--- src/rtl/relu_vec_pipe.sv ---
// relu_vec_pipe: two-stage, backpressure-aware ReLU over frames of M
// secret-shared N-bit elements, one element per accepted beat.
//   S1 reconstructs x = r1 + (x - r1) mod 2^N and tags it with the element
//   index and last-of-frame flag.
//   S2 applies ReLU with an optional upper clip (CAP) and keeps the per-frame
//   positive count.
// Optional build macro: RELU_REMASK_EN. When defined, o carries the fresh
// share (y - r2) mod 2^N instead of the plaintext ReLU result.
module relu_vec_pipe #(
  parameter int N   = 8,
  parameter int M   = 4,
  parameter int CAP = 0
) (
  input  logic                                 clk,
  input  logic                                 rst,
  input  logic [2*N-1:0]                       g_input,
  input  logic [N-1:0]                         e_input,
  input  logic                                 i_valid,
  output logic                                 i_ready,
  output logic [N-1:0]                         o,
  output logic                                 o_valid,
  input  logic                                 o_ready,
  output logic [((M > 1) ? $clog2(M) : 1)-1:0] o_idx,
  output logic                                 o_last,
  output logic [$clog2(M+1)-1:0]               frame_pos
);

  localparam int IDX_W = (M > 1) ? $clog2(M) : 1;
  localparam int POS_W = $clog2(M + 1);
  localparam logic signed [N-1:0] CAP_V = N'(CAP);

  logic                adv;
  logic [N-1:0]        r1;
  logic signed [N-1:0] x_in;
  logic                last_in;
  logic [IDX_W-1:0]    idx_cnt;
  logic signed [N-1:0] x_p1;
  logic [IDX_W-1:0]    idx_p1;
  logic                last_p1;
  logic                vld_p1;
  logic                pos_p1;
  logic [N-1:0]        y_p1;
  logic [N-1:0]        o_nxt;
  logic [POS_W-1:0]    pos_cnt;

  // ReLU with optional clip; zero is treated as non-positive.
  function automatic logic [N-1:0] relu_clip(input logic signed [N-1:0] x);
    logic [N-1:0] y;
    if (x <= 0)
      y = '0;
    else if ((CAP != 0) && (x > CAP_V))
      y = CAP_V;
    else
      y = x;
    return y;
  endfunction

`ifdef RELU_REMASK_EN
  logic [N-1:0] r2_p1;

  // Fresh share of the result: the evaluator sees only y - r2.
  function automatic logic [N-1:0] remask(input logic [N-1:0] y,
                                          input logic [N-1:0] r2);
    return y - r2;
  endfunction
`else
  logic unused_r2;
  assign unused_r2 = ^g_input[N-1:0];
`endif

  // Single global advance: the whole pipe moves or the whole pipe holds.
  assign adv     = !o_valid || o_ready;
  assign i_ready = adv;

  assign r1      = g_input[2*N-1:N];
  assign x_in    = r1 + e_input;
  assign last_in = (idx_cnt == IDX_W'(M - 1));

  assign pos_p1  = (x_p1 > 0);
  assign y_p1    = relu_clip(x_p1);
`ifdef RELU_REMASK_EN
  assign o_nxt   = remask(y_p1, r2_p1);
`else
  assign o_nxt   = y_p1;
`endif

  // ---- stage 0 -> 1: accept beat, reconstruct x, tag index ----

  // S1 valid flag and element index counter.
  always_ff @(posedge clk) begin
    if (rst) begin
      vld_p1  <= 1'b0;
      idx_cnt <= '0;
    end else if (adv) begin
      vld_p1 <= i_valid;
      if (i_valid)
        idx_cnt <= last_in ? '0 : idx_cnt + 1'b1;
    end
  end

  // S1 payload; qualified by vld_p1 so it needs no reset.
  always_ff @(posedge clk) begin
    if (adv) begin
      x_p1    <= x_in;
      idx_p1  <= idx_cnt;
      last_p1 <= last_in;
`ifdef RELU_REMASK_EN
      r2_p1   <= g_input[N-1:0];
`endif
    end
  end

  // ---- stage 1 -> 2: ReLU/clip, output register, frame positive count ----

  // Output register, side outputs and per-frame positive counter.
  always_ff @(posedge clk) begin
    if (rst) begin
      o         <= '0;
      o_valid   <= 1'b0;
      o_idx     <= '0;
      o_last    <= 1'b0;
      pos_cnt   <= '0;
      frame_pos <= '0;
    end else if (adv) begin
      o_valid <= vld_p1;
      if (vld_p1) begin
        o      <= o_nxt;
        o_idx  <= idx_p1;
        o_last <= last_p1;
        if (last_p1) begin
          frame_pos <= pos_cnt + POS_W'(pos_p1);
          pos_cnt   <= '0;
        end else begin
          pos_cnt <= pos_cnt + POS_W'(pos_p1);
        end
      end
    end
  end

endmodule

--- config.mk ---
export PLATFORM = ihp-sg13g2
export DESIGN_NAME = relu_vec_pipe
export DESIGN_NICKNAME = d
export VERILOG_FILES = /design/src/rtl/relu_vec_pipe.sv
export SDC_FILE = /design/constraint.sdc
export NUM_CORES = 1
export LEC_CHECK = 0
export BUFFER_PORTS_ARGS = -buffer_cell sg13g2_buf_2
export CORE_MARGIN = 25
export CORE_UTILIZATION = 45
export CTS_CLUSTER_DIAMETER = 120
export DETAILED_ROUTE_END_ITERATION = 10
export GPL_ROUTABILITY_DRIVEN = 0
export GPL_TIMING_DRIVEN = 0
export PLACE_DENSITY = 0.69
export SLEW_MARGIN = 0
export SYNTH_ARGS = -nofsm -noshare
export SYNTH_HDL_FRONTEND = slang
export SYNTH_SLANG_ARGS = --single-unit
--- constraint.sdc ---
create_clock -name clk -period 1.2 [get_ports clk]
set_input_delay 0 -clock clk [delete_from_list [all_inputs] [get_ports clk]]
set_output_delay 0 -clock clk [all_outputs]
set_load 0.01 [all_outputs]
Yosys cells after proc, flatten, opt, wreduce, memory -nomap -nowiden

Index checks and enable logic that the tools add are counted.

Bits of input ports: 28
Register bits after elaboration: 32
Output and inout bits: 16

$lt $le $gt $ge: 2
Multiplexer cells: 3
Reduce and logical (&&, ||, !) cells: 5
$add $sub $neg: 3
Equal/unequal tests: 1

Operators by type and width:

| cell                                                                            | count |
|---|---|
| 8-bit adder                                                                     | 1 |
| 8-bit by 1-bit greater-than comparator with 1-bit output, second input constant | 1 |
| 8-bit by 1-bit <= comparator with 1-bit output, second input constant           | 1 |
| 8-bit 2-to-1 mux                                                                | 1 |
| 2-bit AND reduction                                                             | 2 |
| 3-bit by 1-bit adder with 3-bit output                                          | 1 |
| 3-bit 2-to-1 mux                                                                | 1 |
| 3-bit AND reduction                                                             | 1 |
| 2-bit by 1-bit adder with 2-bit output, second input constant                   | 1 |
| 2-bit == test, second input constant                                            | 1 |
| 2-bit 2-to-1 mux                                                                | 1 |
| 1-bit zero test                                                                 | 1 |
| 1-bit logical OR                                                                | 1 |

Longest topological paths before layout

Gate-level depths: netlist of the first run.

Depth after elaboration: 3
Depth in mapped cells: 8

Worst setup path after synthesis of the first run

OpenSTA, ideal clock, no wires.

Path kind: flip-flop to flip-flop
Start: reg x_p1[6]
End: reg pos_cnt[1]
Arrival time: 0.820 ns
Setup time: 0.124 ns
Buffers on the path: 0
Data required time: 1.076 ns
Cell stages (with the launch flop): 7
Slack: 0.256 ns
Path through: dfrbpq_1 > nor4_1 > a21oi_2 > nand2_1 > mux2_1 > a22oi_1 > nor2_1

Cells in the longest elaborated chain, start to end: 3

RTL lines:

| element                                                  | RTL line | text |
|---|---|---|
| from (decl)                                              | 37       | `logic signed [N-1:0] x_p1;` |
| from (signal assigned)                                   | 104      | `x_p1 <= x_in;` |
| 8-bit by 1-bit greater-than comparator with 1-bit output | 79       | `assign pos_p1 = (x_p1 > 0);` |
| 3-bit by 1-bit adder with 3-bit output                   | 134      | `pos_cnt <= pos_cnt + POS_W'(pos_p1);` |
| 3-bit 2-to-1 mux                                         | 130      | `if (last_p1) begin` |
| to (signal assigned)                                     | 134      |  |
| to (decl)                                                | 44       | `logic [POS_W-1:0] pos_cnt;` |

Every way passes these cells.
A chain may end at the register's enable or synchronous reset.

Worst setup path after layout of the first run

Start: reg o_valid
End: reg idx_cnt[1]

Cells in the longest elaborated chain, start to end: 3

RTL lines:

| element                              | RTL line | text |
|---|---|---|
| from (decl)                          | 21       | `output logic o_valid,` |
| from (signal assigned)               | 125      | `o_valid <= vld_p1;` |
| 1-bit zero test                      | 72       | `assign adv = !o_valid \|\| o_ready;` |
| 1-bit logical OR                     | 72       |  |
| 2-bit AND reduction (no source line) | --       |  |
| to (signal assigned)                 | 97       | `idx_cnt <= last_in ? '0 : idx_cnt + 1'b1;` |
| to (decl)                            | 36       | `logic [IDX_W-1:0] idx_cnt;` |

Every way passes these cells.

==> flow_summary_export.csv, run 1 <==
group,metric,value,unit
synthesis,ys_seq_area_frac,0.490,
power,power.switching,417,uW
critical_path,worstSetupPathType,"reg2reg",
cts,cts_buffers,9,
sta,hold_viol_final,0,
status,status,"complete, no violations",
sta,tns,0,ps
sta,clock.fmax,0.937,GHz
cts,clockRootBuffer,"buf_4",
cts,clk_pin_slew,30,ps
synthesis,netlist_instances,192,
sta,worst_slew_pin_slew,185,ps
synthesis,yosysWarnings,1,
sta,post-route-min-period,1070,ps
route,wl_metal2,2.60,mm
placement,port_buffers,33,
synthesis,synthFlopType,"dfrbpq_1",
floorplanning,die_h,133,um
route,wl_metal3,2.52,mm
sta,fin_crit_sh,0.889,
critical_path,reg2reg_slack,130,ps
layout,syn_to_final_growth,23.3,%
route,dr.pass1.iters,4,
placement,dpl_cell_area,3670,um2
layout,drive_gt1_frac,0.187,
floorplanning,n_tap_cell,0,
route,finalWirelength,5.15,mm
floorplanning,fp.dieW,133,um
power,p_int,1940,uW
cts,cts_resized,0,
critical_path,cp_max_fo,8,
critical_path,r2r_start,"o_valid$_SDFFE_PP0P_",
sta,slew_headroom,0.926,
power,switching_share,0.177,
layout,n_antenna_cell,0,
sta,skew,2.23,ps
route,drc,0,
sta,rsz0062_at_grt,"no",
power,clkPwrFrac,0.213,
layout,fillers,387,
worst_hold_path,hold_path.class,"in2reg",
layout,finish.utilization,0.586,
power,peakVddDrop,4.36,mV
flow_run,cap_violations,0,
cts,cts_setup_buffers,0,
power,pwr_density_cell,617,nW/um2
placement,place_hpwl,4.23,mm
synthesis,ys_seq_elements,31,
critical_path,timing.rr.end,"idx_cnt[1]$_SDFFE_PP0P_",
route,wl_per_cell,18.8,um
global_routing,grt_pass1_wl,8.22,mm
power,pwr-share-comb,0.125,
cts,clk_latency,210,ps
critical_path,rr_worst_depth,8,
floorplanning,rows,21,
cts,cts.path.max_buffers,2,
sta,drv_fanout,0,
worst_hold_path,hold_depth,3,
route,antenna_left,0,
sta,slew_viol_final,0,
cts,cts_tree,"built",
sta,finalSetupViolations,0,
layout,multi_input_comb_area,1470,um2
worst_hold_path,whs_endpoint,"vld_p1$_SDFFE_PP0P_",
cts,cts_max_level,3,
floorplanning,initial_utilization,0.475,
global_routing,overflow,0,
critical_path,cp.required,1290,ps
global_routing,grt_max_degree,9,
route,viasPerCell,5.12,
route,route.metal4.wl,26,um
floorplanning,io-pin-count,44,
synthesis,syn_area_per_cell,16.1,um2
power,seq_power_share,0.662,
power,p_leak,0.182,uW
synthesis,syn_area,3100,um2
cts,cts.sinks,31,
layout,nets,302,
global_routing,antenna_found_initial,0,
route,drt_iter0_markers,57,
layout,stdcell_area,3820,um2
critical_path,endpoint_kind,"flip-flop",
critical_path,cp.arrival,1160,ps
global_routing,grt_pass1_vias,1479,
synthesis,synthDistinctLibCells,30,
worst_hold_path,hp-start,"i_valid",
global_routing,grt_usage,0.0417,
route,route.vias.total,1397,
floorplanning,dieArea,17700,um2
layout,fin_cells,273,
placement,dpl.cell_count,262,
sta,hold_ws,2.37,ps
critical_path,cp-start-kind,"flip-flop",
layout,final-seq-area,1520,um2
floorplanning,coreArea,6520,um2
-- registers in the layout, summed over array words and instances, names as in the netlist, 2 cells and up --
register / cells
frame_pos: 3
idx_cnt: 2
idx_p1: 2
o: 7
o_idx: 2
pos_cnt: 3
x_p1: 8
-- power groups by stage --
stage	clock network, uW	registers, uW	logic [uW]
2_1_floorplan	0	1570	197
3_3_place_gp	0	1580	274
3_5_place_dp	0	1570	294
4_1_cts	514	1560	297
5_1_grt	561	1570	332
6_report	501	1560	294
-- worst max-delay path by stage --
stage | cells after the start | end | slack (ps) | start
2_1_floorplan | 6 | pos_cnt[1]$_SDFFE_PP0P_ | 260 | x_p1[6]$_DFFE_PP_
5_1_grt | 8 | o[2]$_SDFFE_PP0P_ | 20 | o_valid$_SDFFE_PP0P_
3_3_place_gp | 6 | pos_cnt[1]$_SDFFE_PP0P_ | 180 | x_p1[6]$_DFFE_PP_
4_1_cts | 8 | idx_cnt[0]$_SDFFE_PP0P_ | 120 | o_valid$_SDFFE_PP0P_
3_5_place_dp | 8 | idx_cnt[0]$_SDFFE_PP0P_ | 130 | o_valid$_SDFFE_PP0P_
6_report | 8 | idx_cnt[1]$_SDFFE_PP0P_ | 130 | o_valid$_SDFFE_PP0P_
-- synthesized netlist by cell type (2+ instances only) --
| cell | count | area, um2 |
|---|---|---|
| nand2_1 | 33 | 240 |
| dfrbpq_1 | 31 | 1520 |
| nor2_1 | 18 | 131 |
| a21oi_1 | 17 | 154 |
| o21ai_1 | 14 | 127 |
| xnor2_1 | 11 | 160 |
| nand3b_1 | 8 | 102 |
| nand3_1 | 7 | 63.5 |
| xor2_1 | 7 | 102 |
| inv_1 | 5 | 27.2 |
| buf_1 | 4 | 29.0 |
| mux2_1 | 4 | 72.6 |
| a21o_1 | 3 | 38.1 |
| a221oi_1 | 3 | 43.5 |
| a22oi_1 | 3 | 32.5 |
| nor2b_1 | 3 | 27.2 |
| nor3_1 | 3 | 27.2 |
| and2_1 | 2 | 18.1 |
| buf_2 | 2 | 18.1 |
| nand2_2 | 2 | 21.8 |
| nor4_1 | 2 | 21.8 |
| or2_1 | 2 | 18.1 |
-- metal layers --
layer | vias up | GRT usage | share of wire
Metal5 | - | 0 | 0
Metal1 | 804 | - | -
Metal3 | 6 | 0.0724 | 0.49
Metal4 | 0 | 0 | 0.0051
Metal2 | 587 | 0.0969 | 0.51
-- cells in the final DEF, fill, tap and decap left out, drive strengths merged --
cell type / synthesis / layout
buf: 7 / 56
nand2: 35 / 35
dfrbpq: 31 / 31
tiehi: 1 / 31
nor2: 19 / 19
a21oi: 18 / 18
o21ai: 14 / 14
xnor2: 11 / 11
nand3b: 8 / 8
xor2: 7 / 7
nand3: 7 / 7
inv: 5 / 6
mux2: 4 / 4
nor3: 4 / 4
nor2b: 4 / 4
a22oi: 3 / 3
a221oi: 3 / 3
a21o: 3 / 3
nor4: 2 / 2
or2: 2 / 2
and2: 2 / 2
and3: 1 / 1
tielo: 1 / 1
dlygate4sd3: 0 / 1
-- cell type report --
type	instances	share of cell area
Inverter	5	0.00713
Multi-Input combinational cell	147	0.384
Clock buffer	9	0.0342
Timing Repair Buffer	41	0.0960
Clock inverter	1	0.00143
Sequential cell	31	0.398
Tie cell	32	0.0608
Buffer	7	0.0185
-- logic make-up after synthesis --
| logic type | Yosys count | synth area share |
|---|---|---|
| AO/OA/AOI/OAI | 41 | 0.132 |
| XOR/XNOR | 18 | 0.0844 |
| buffers and inverters | 12 | 0.0316 |
| flip-flops | 31 | 0.490 |
| AND/OR/NAND/NOR | 84 | 0.233 |
| multiplexers | 4 | 0.0234 |
| other | 2 | 0.00469 |
-- critical path, stage by stage (launching register included) --
cell	delay (ps)
dfrbpq_1	180
nor2b_2	90
buf_8	80
inv_1	50
buf_2	90
buf_1	160
nand3_1	130
xor2_1	110
nor2_1	50
-- timing repair --
action	in CTS	in global routing
setup endpoints to repair	0	0
hold buffers	1	0
hold endpoints to repair	4	0
-- stage by stage --
step / power (uW) / setup WS [ps]
floorplan: 1770 / 256
CTS: 2370 / 115
global placement: 1850 / 182
global route: 2460 / 18.2
detailed placement: 1870 / 130
finish: 2350 / 133
Power figures use the tool's default switching activity.
==> inputs of run 2 (changes only) <==
--- a/config.mk
+++ b/config.mk
@@ -5,6 +5,7 @@
 export SDC_FILE = /design/constraint.sdc
 export NUM_CORES = 1
 export LEC_CHECK = 0
+export ABC_AREA = 1
 export BUFFER_PORTS_ARGS = -buffer_cell sg13g2_buf_2
 export CORE_MARGIN = 25
 export CORE_UTILIZATION = 45
@@ -12,7 +13,7 @@
 export DETAILED_ROUTE_END_ITERATION = 10
 export GPL_ROUTABILITY_DRIVEN = 0
 export GPL_TIMING_DRIVEN = 0
-export PLACE_DENSITY = 0.69
+export PLACE_DENSITY = 0.7
 export SLEW_MARGIN = 0
 export SYNTH_ARGS = -nofsm -noshare
 export SYNTH_HDL_FRONTEND = slang
==> flow_summary_export.csv, run 2 <==
group,metric,value,unit
synthesis,ys_top_cells_by_count,"dfrbpq_1, nand2_1, a21oi_1",
layout,reg.largest.list,"x_p1 (8), o (7)",
placement,place_hpwl,3.96,mm
placement,dpl_cell_area,3360,um2
global_routing,grt_pass1_vias,1351,
route,drc,0,
global_routing,grtUsagemetal2,0.109,
synthesis,ys_seq_elements,31,
synthesis,yosysTopAreaCellShare,0.542,
synthesis,synthDistinctLibCells,20,
layout,final_common_cell,"buf_2",
synthesis,syn_area,2800,um2
cts,cts.sinks,31,
cts,cts_tree,"built",
critical_path,cp-start-kind,"flip-flop",
floorplanning,n_tap_cell,0,
worst_hold_path,whs_endpoint,"x_p1[1]$_DFFE_PP_",
layout,max_flop_register,"x_p1",
global_routing,metal3_usage,0.0692,
sta,hold_viol_final,0,
worst_hold_path,hold_path.class,"in2reg",
synthesis,syn_area_per_cell,16.0,um2
critical_path,cp_max_fo,4,
layout,largest_reg_flops,8,
synthesis,synth_top_area_cell,"dfrbpq_1",
layout,syn_to_final_growth,28.0,%
power,peakVddDrop,2.57,mV
floorplanning,fp.dieW,129,um
synthesis,yosysWarnings,1,
synthesis,yosysMostFrequentCell,"dfrbpq_1",
synthesis,netlist_instances,175,
critical_path,r2r_start,"o_valid$_SDFFE_PP0P_",
route,dr.pass1.iters,4,
layout,stdcell_area,3580,um2
cts,cts_buffers,9,
sta,rsz0062_at_grt,"no",
cts,clk_pin_slew,40,ps
placement,port_buffers,34,
critical_path,cp.required,1300,ps
route,wl_per_cell,18.7,um
sta,drv_fanout,0,
route,antenna_left,0,
sta,skew,4.20,ps
power,p_leak,0.162,uW
worst_hold_path,hold_depth,4,
critical_path,timing.rr.end,"x_p1[0]$_DFFE_PP_",
critical_path,crit_start,"o_valid$_SDFFE_PP0P_",
sta,post-route-min-period,1100,ps
status,status,"complete, no violations",
cts,clk_latency,220,ps
layout,finish.utilization,0.606,
route,viasPerCell,4.82,
cts,cts_max_level,3,
flow_run,cap_violations,0,
cts,cts.path.max_buffers,2,
floorplanning,die_h,129,um
synthesis,synth.area.top_cells,"dfrbpq_1, a21oi_1, nand2_1",
worst_hold_path,hp-start,"g_input[8]",
global_routing,overflow,0,
floorplanning,dieArea,16600,um2
critical_path,reg2reg_slack,100,ps
route,route.vias.total,1252,
sta,fin_crit_sh,0.918,
synthesis,synthFlopType,"dfrbpq_1",
sta,clock.fmax,0.908,GHz
global_routing,grt_busiest_layer,"Metal2",
sta,worst_slew_pin_slew,220,ps
global_routing,globalRoutemetal4Util,0,
critical_path,cp.arrival,1200,ps
route,finalWirelength,4.86,mm
global_routing,grt_max_degree,9,
layout,n_antenna_cell,0,
critical_path,rr_worst_depth,6,
layout,nets,289,
cts,clockRootBuffer,"buf_4",
global_routing,grt_pass1_wl,7.75,mm
floorplanning,coreArea,5910,um2
power,pwr_density_cell,637,nW/um2
layout,final_cell_mix,"buf_2, dfrbpq_1, tiehi",
layout,drive_gt1_frac,0.235,
critical_path,worstSetupPathType,"reg2reg",
sta,slew_viol_final,0,
layout,fillers,329,
sta,finalSetupViolations,0,
route,drt_iter0_markers,59,
floorplanning,initial_utilization,0.473,
sta,slew_headroom,0.912,
critical_path,endpoint_kind,"flip-flop",
floorplanning,io-pin-count,44,
synthesis,ys_seq_area_frac,0.542,
global_routing,antenna_found_initial,0,
floorplanning,rows,20,
global_routing,grt_usage,0.0434,
[run 2: cells by family after synthesis]
kind of cell              after synthesis  share of synthesized area
xor gates and xnor gates               14                     0.0726
buffers and inverters                  19                     0.0421
AOI/OAI and AO/OA                      37                      0.120
DFF                                    31                      0.542
other                                   2                    0.00518
and+or+nand+nor                        72                      0.218
[run 2: worst max-delay path by stage]
stage	endpoint	slack (ps)	depth (start not counted)
after floorplan	pos_cnt[0]$_SDFFE_PP0P_	240	7
after global placement	pos_cnt[1]$_SDFFE_PP0P_	60	7
after detailed placement	pos_cnt[1]$_SDFFE_PP0P_	-20	8
after CTS	pos_cnt[1]$_SDFFE_PP0P_	2	8
after global routing	pos_cnt[1]$_SDFFE_PP0P_	30	8
final	x_p1[0]$_DFFE_PP_	100	6
[run 2: worst max-delay path, cell delays in order (launching register included)]
cell	delay (ps)
dfrbpq_1	180
nor2b_2	170
buf_1	130
nor2b_1	40
o21ai_1	30
dlygate4sd3_1	380
o21ai_1	40
[run 2: per-stage QoR]
step / hold slack [ps] / setup TNS, ps / power, uW / worst slack [ps] / cells
after floorplan: 52.7 / 0 / 1690 / 236 / 205
after global placement: 165 / 0 / 1770 / 56.4 / 239
after detailed placement: 162 / -16.6 / 1780 / -16.6 / 244
after CTS: 0.0662 / 0 / 2300 / 2.49 / 259
after global routing: 68.4 / 0 / 2380 / 30.5 / 260
final: 68.1 / 0 / 2280 / 98.6 / 260
[run 2: cell type report]
cell class,count,area [um2],area share
Sequential cell,31,1520,0.424
Multi-Input combinational cell,123,1150,0.322
Timing Repair Buffer,45,426,0.119
Tie cell,32,232,0.0648
Clock buffer,9,131,0.0365
Inverter,14,81.6,0.0228
Buffer,5,36.3,0.0101
Clock inverter,1,5.44,0.00152
[run 2: repair_timing]
action                                 4_1_cts  5_1_grt
pin swaps                                    0        5
setup endpoints to repair                    4        7
hold buffers                                 3        1
endpoints found under the hold margin        4        1
setup buffers                                2        1
resized for setup                            0        5
[run 2: power by group]
part           total, uW  internal, uW  switching [uW]
logic                242           108             134
clock network        505           276             229
registers           1540          1500            35.9
total               2280          1880             399
[run 2: layer usage]
metal / up-vias / wire [um] / share of wire
Metal1: 730 / - / -
Metal3: 6 / 2080 / 0.43
Metal5: - / 0 / 0
Metal2: 516 / 2760 / 0.57
Metal4: 0 / 13 / 0.0027
==> inputs of run 3 (changes only) <==
==> constraint.sdc (replaced) <==
create_clock -name clk -period 1.2 [get_ports clk]
set_input_delay 0.18 -clock clk [delete_from_list [all_inputs] [get_ports clk]]
set_output_delay 0.18 -clock clk [all_outputs]
set_load 0.01 [all_outputs]
==> flow_summary_export.csv, run 3 (synthesized netlist as in run 2, its figures left out) <==
group,metric,value,unit
layout,syn_to_final_growth,28.2,%
route,wl_metal2,2.78,mm
cts,cts.path.max_buffers,2,
global_routing,grt_pass1_wl,7.73,mm
floorplanning,rows,20,
placement,port_buffers,34,
global_routing,overflow,0,
route,drc,0,
worst_hold_path,hold_depth,2,
critical_path,worstSetupPathType,"reg2out",
cts,cts_hold_buffers,0,
cts,cts.sinks,31,
layout,n_antenna_cell,0,
route,drt_iter0_markers,50,
power,pwr_density_cell,637,nW/um2
critical_path,cp.arrival,950,ps
layout,final_cell_mix,"buf_2, dfrbpq_1, tiehi",
floorplanning,io-pin-count,44,
layout,reg.largest.list,"x_p1 (8), o (7)",
cts,clk_latency,210,ps
layout,final_common_cell,"buf_2",
floorplanning,dieArea,16600,um2
sta,drv_fanout,0,
critical_path,rr_worst_depth,8,
cts,cts_max_level,3,
route,wl_metal3,2.08,mm
route,viasPerCell,4.90,
layout,max_flop_register,"x_p1",
sta,rsz0062_at_grt,"no",
floorplanning,coreArea,5910,um2
route,route.vias.total,1255,
sta,clock.fmax,0.889,GHz
route,dr.pass1.iters,4,
route,route.metal4.wl,56,um
sta,setup_ws,74.9,ps
critical_path,cp.required,1020,ps
placement,dp_slack,-37.5,ps
floorplanning,n_tap_cell,0,
sta,worst_slew_pin_slew,222,ps
worst_hold_path,hold_path.class,"in2reg",
route,antenna_left,0,
placement,place_hpwl,3.96,mm
sta,slew_viol_final,0,
global_routing,grt_usage,0.0436,
status,status,"complete, no violations",
sta,slew_headroom,0.911,
critical_path,timing.rr.end,"pos_cnt[1]$_SDFFE_PP0P_",
sta,finalSetupViolations,0,
critical_path,cp-start-kind,"flip-flop",
route,finalWirelength,4.91,mm
layout,finish.utilization,0.607,
sta,skew,4.44,ps
critical_path,r2r_start,"o_valid$_SDFFE_PP0P_",
critical_path,cp_max_fo,8,
power,p_leak,0.161,uW
flow_run,cap_violations,0,
power,peakVddDrop,3.10,mV
critical_path,endpoint_kind,"output pin",
floorplanning,die_h,129,um
global_routing,grt_max_degree,9,
critical_path,reg2reg_slack,90,ps
worst_hold_path,whs_endpoint,"pos_cnt[2]$_SDFFE_PP0P_",
route,wl_per_cell,19.2,um
cts,cts_tree,"built",
sta,hold_viol_final,0,
global_routing,antenna_found_initial,0,
layout,largest_reg_flops,8,
cts,cts_buffers,9,
worst_hold_path,hp-start,"rst",
sta,post-route-min-period,1130,ps
global_routing,grt_pass1_vias,1341,
floorplanning,fp.dieW,129,um
layout,nets,285,
floorplanning,initial_utilization,0.473,
cts,clockRootBuffer,"buf_4",
layout,fillers,332,
layout,drive_gt1_frac,0.262,
sta,fin_crit_sh,0.938,
cts,clk_pin_slew,40,ps
-- run 3: layer usage --
layer	part of all wire	vias to the layer above	GRT usage
Metal4	0.011	0	0
Metal3	0.42	14	0.0685
Metal5	0	-	0
Metal1	-	723	-
Metal2	0.57	518	0.111
-- run 3: critical path, cell delays in order (launching register included) --
cell and delay (ps):
dfrbpq_1 180, nor2b_2 160, inv_4 50, buf_4 100, buf_8 80, buf_8 80, buf_2 80
-- run 3: layout make-up --
type | count | area [um2] | area share
Buffer | 4 | 45.4 | 0.0126
Clock buffer | 9 | 131 | 0.0364
Clock inverter | 1 | 5.44 | 0.00152
Inverter | 14 | 81.6 | 0.0228
Multi-Input combinational cell | 123 | 1160 | 0.323
Sequential cell | 31 | 1520 | 0.423
Tie cell | 32 | 232 | 0.0647
Timing Repair Buffer | 42 | 415 | 0.116
-- run 3: what timing repair did --
item,in CTS,in global routing
gates resized for setup,6,9
endpoints found under the setup margin,4,11
cloned,0,0
pin swaps,0,2
setup buffers,1,2
-- run 3: worst max path at each step --
stage	from	endpoint	slack (ps)	cells after the start
after global placement	e_input[0]	x_p1[7]$_DFFE_PP_	-20	15
after detailed placement	o_ready	pos_cnt[1]$_SDFFE_PP0P_	-40	9
after CTS	o_valid$_SDFFE_PP0P_	i_ready	1	6
after global routing	o_valid$_SDFFE_PP0P_	i_ready	10	6
final	o_valid$_SDFFE_PP0P_	i_ready	70	6
after floorplan	e_input[0]	x_p1[7]$_DFFE_PP_	150	14
-- run 3: metrics by stage --
step                      total power [uW]  cells  hold slack (ps)  cell area [um2]  TNS (ps)
after CTS                             2290    255              113             3520         0
after global placement                1770    239              277             3330     -23.0
final                                 2290    256              116             3590         0
after detailed placement              1780    244              282             3360      -118
after global routing                  2390    256              110             3590         0
after floorplan                       1690    205              233             3020         0
-- run 3: power breakdown --
group          total (uW)  internal [uW]  switching [uW]
logic                 245            109             136
clock network         505            276             229
registers            1540           1500            35.8
total                2290           1880             401
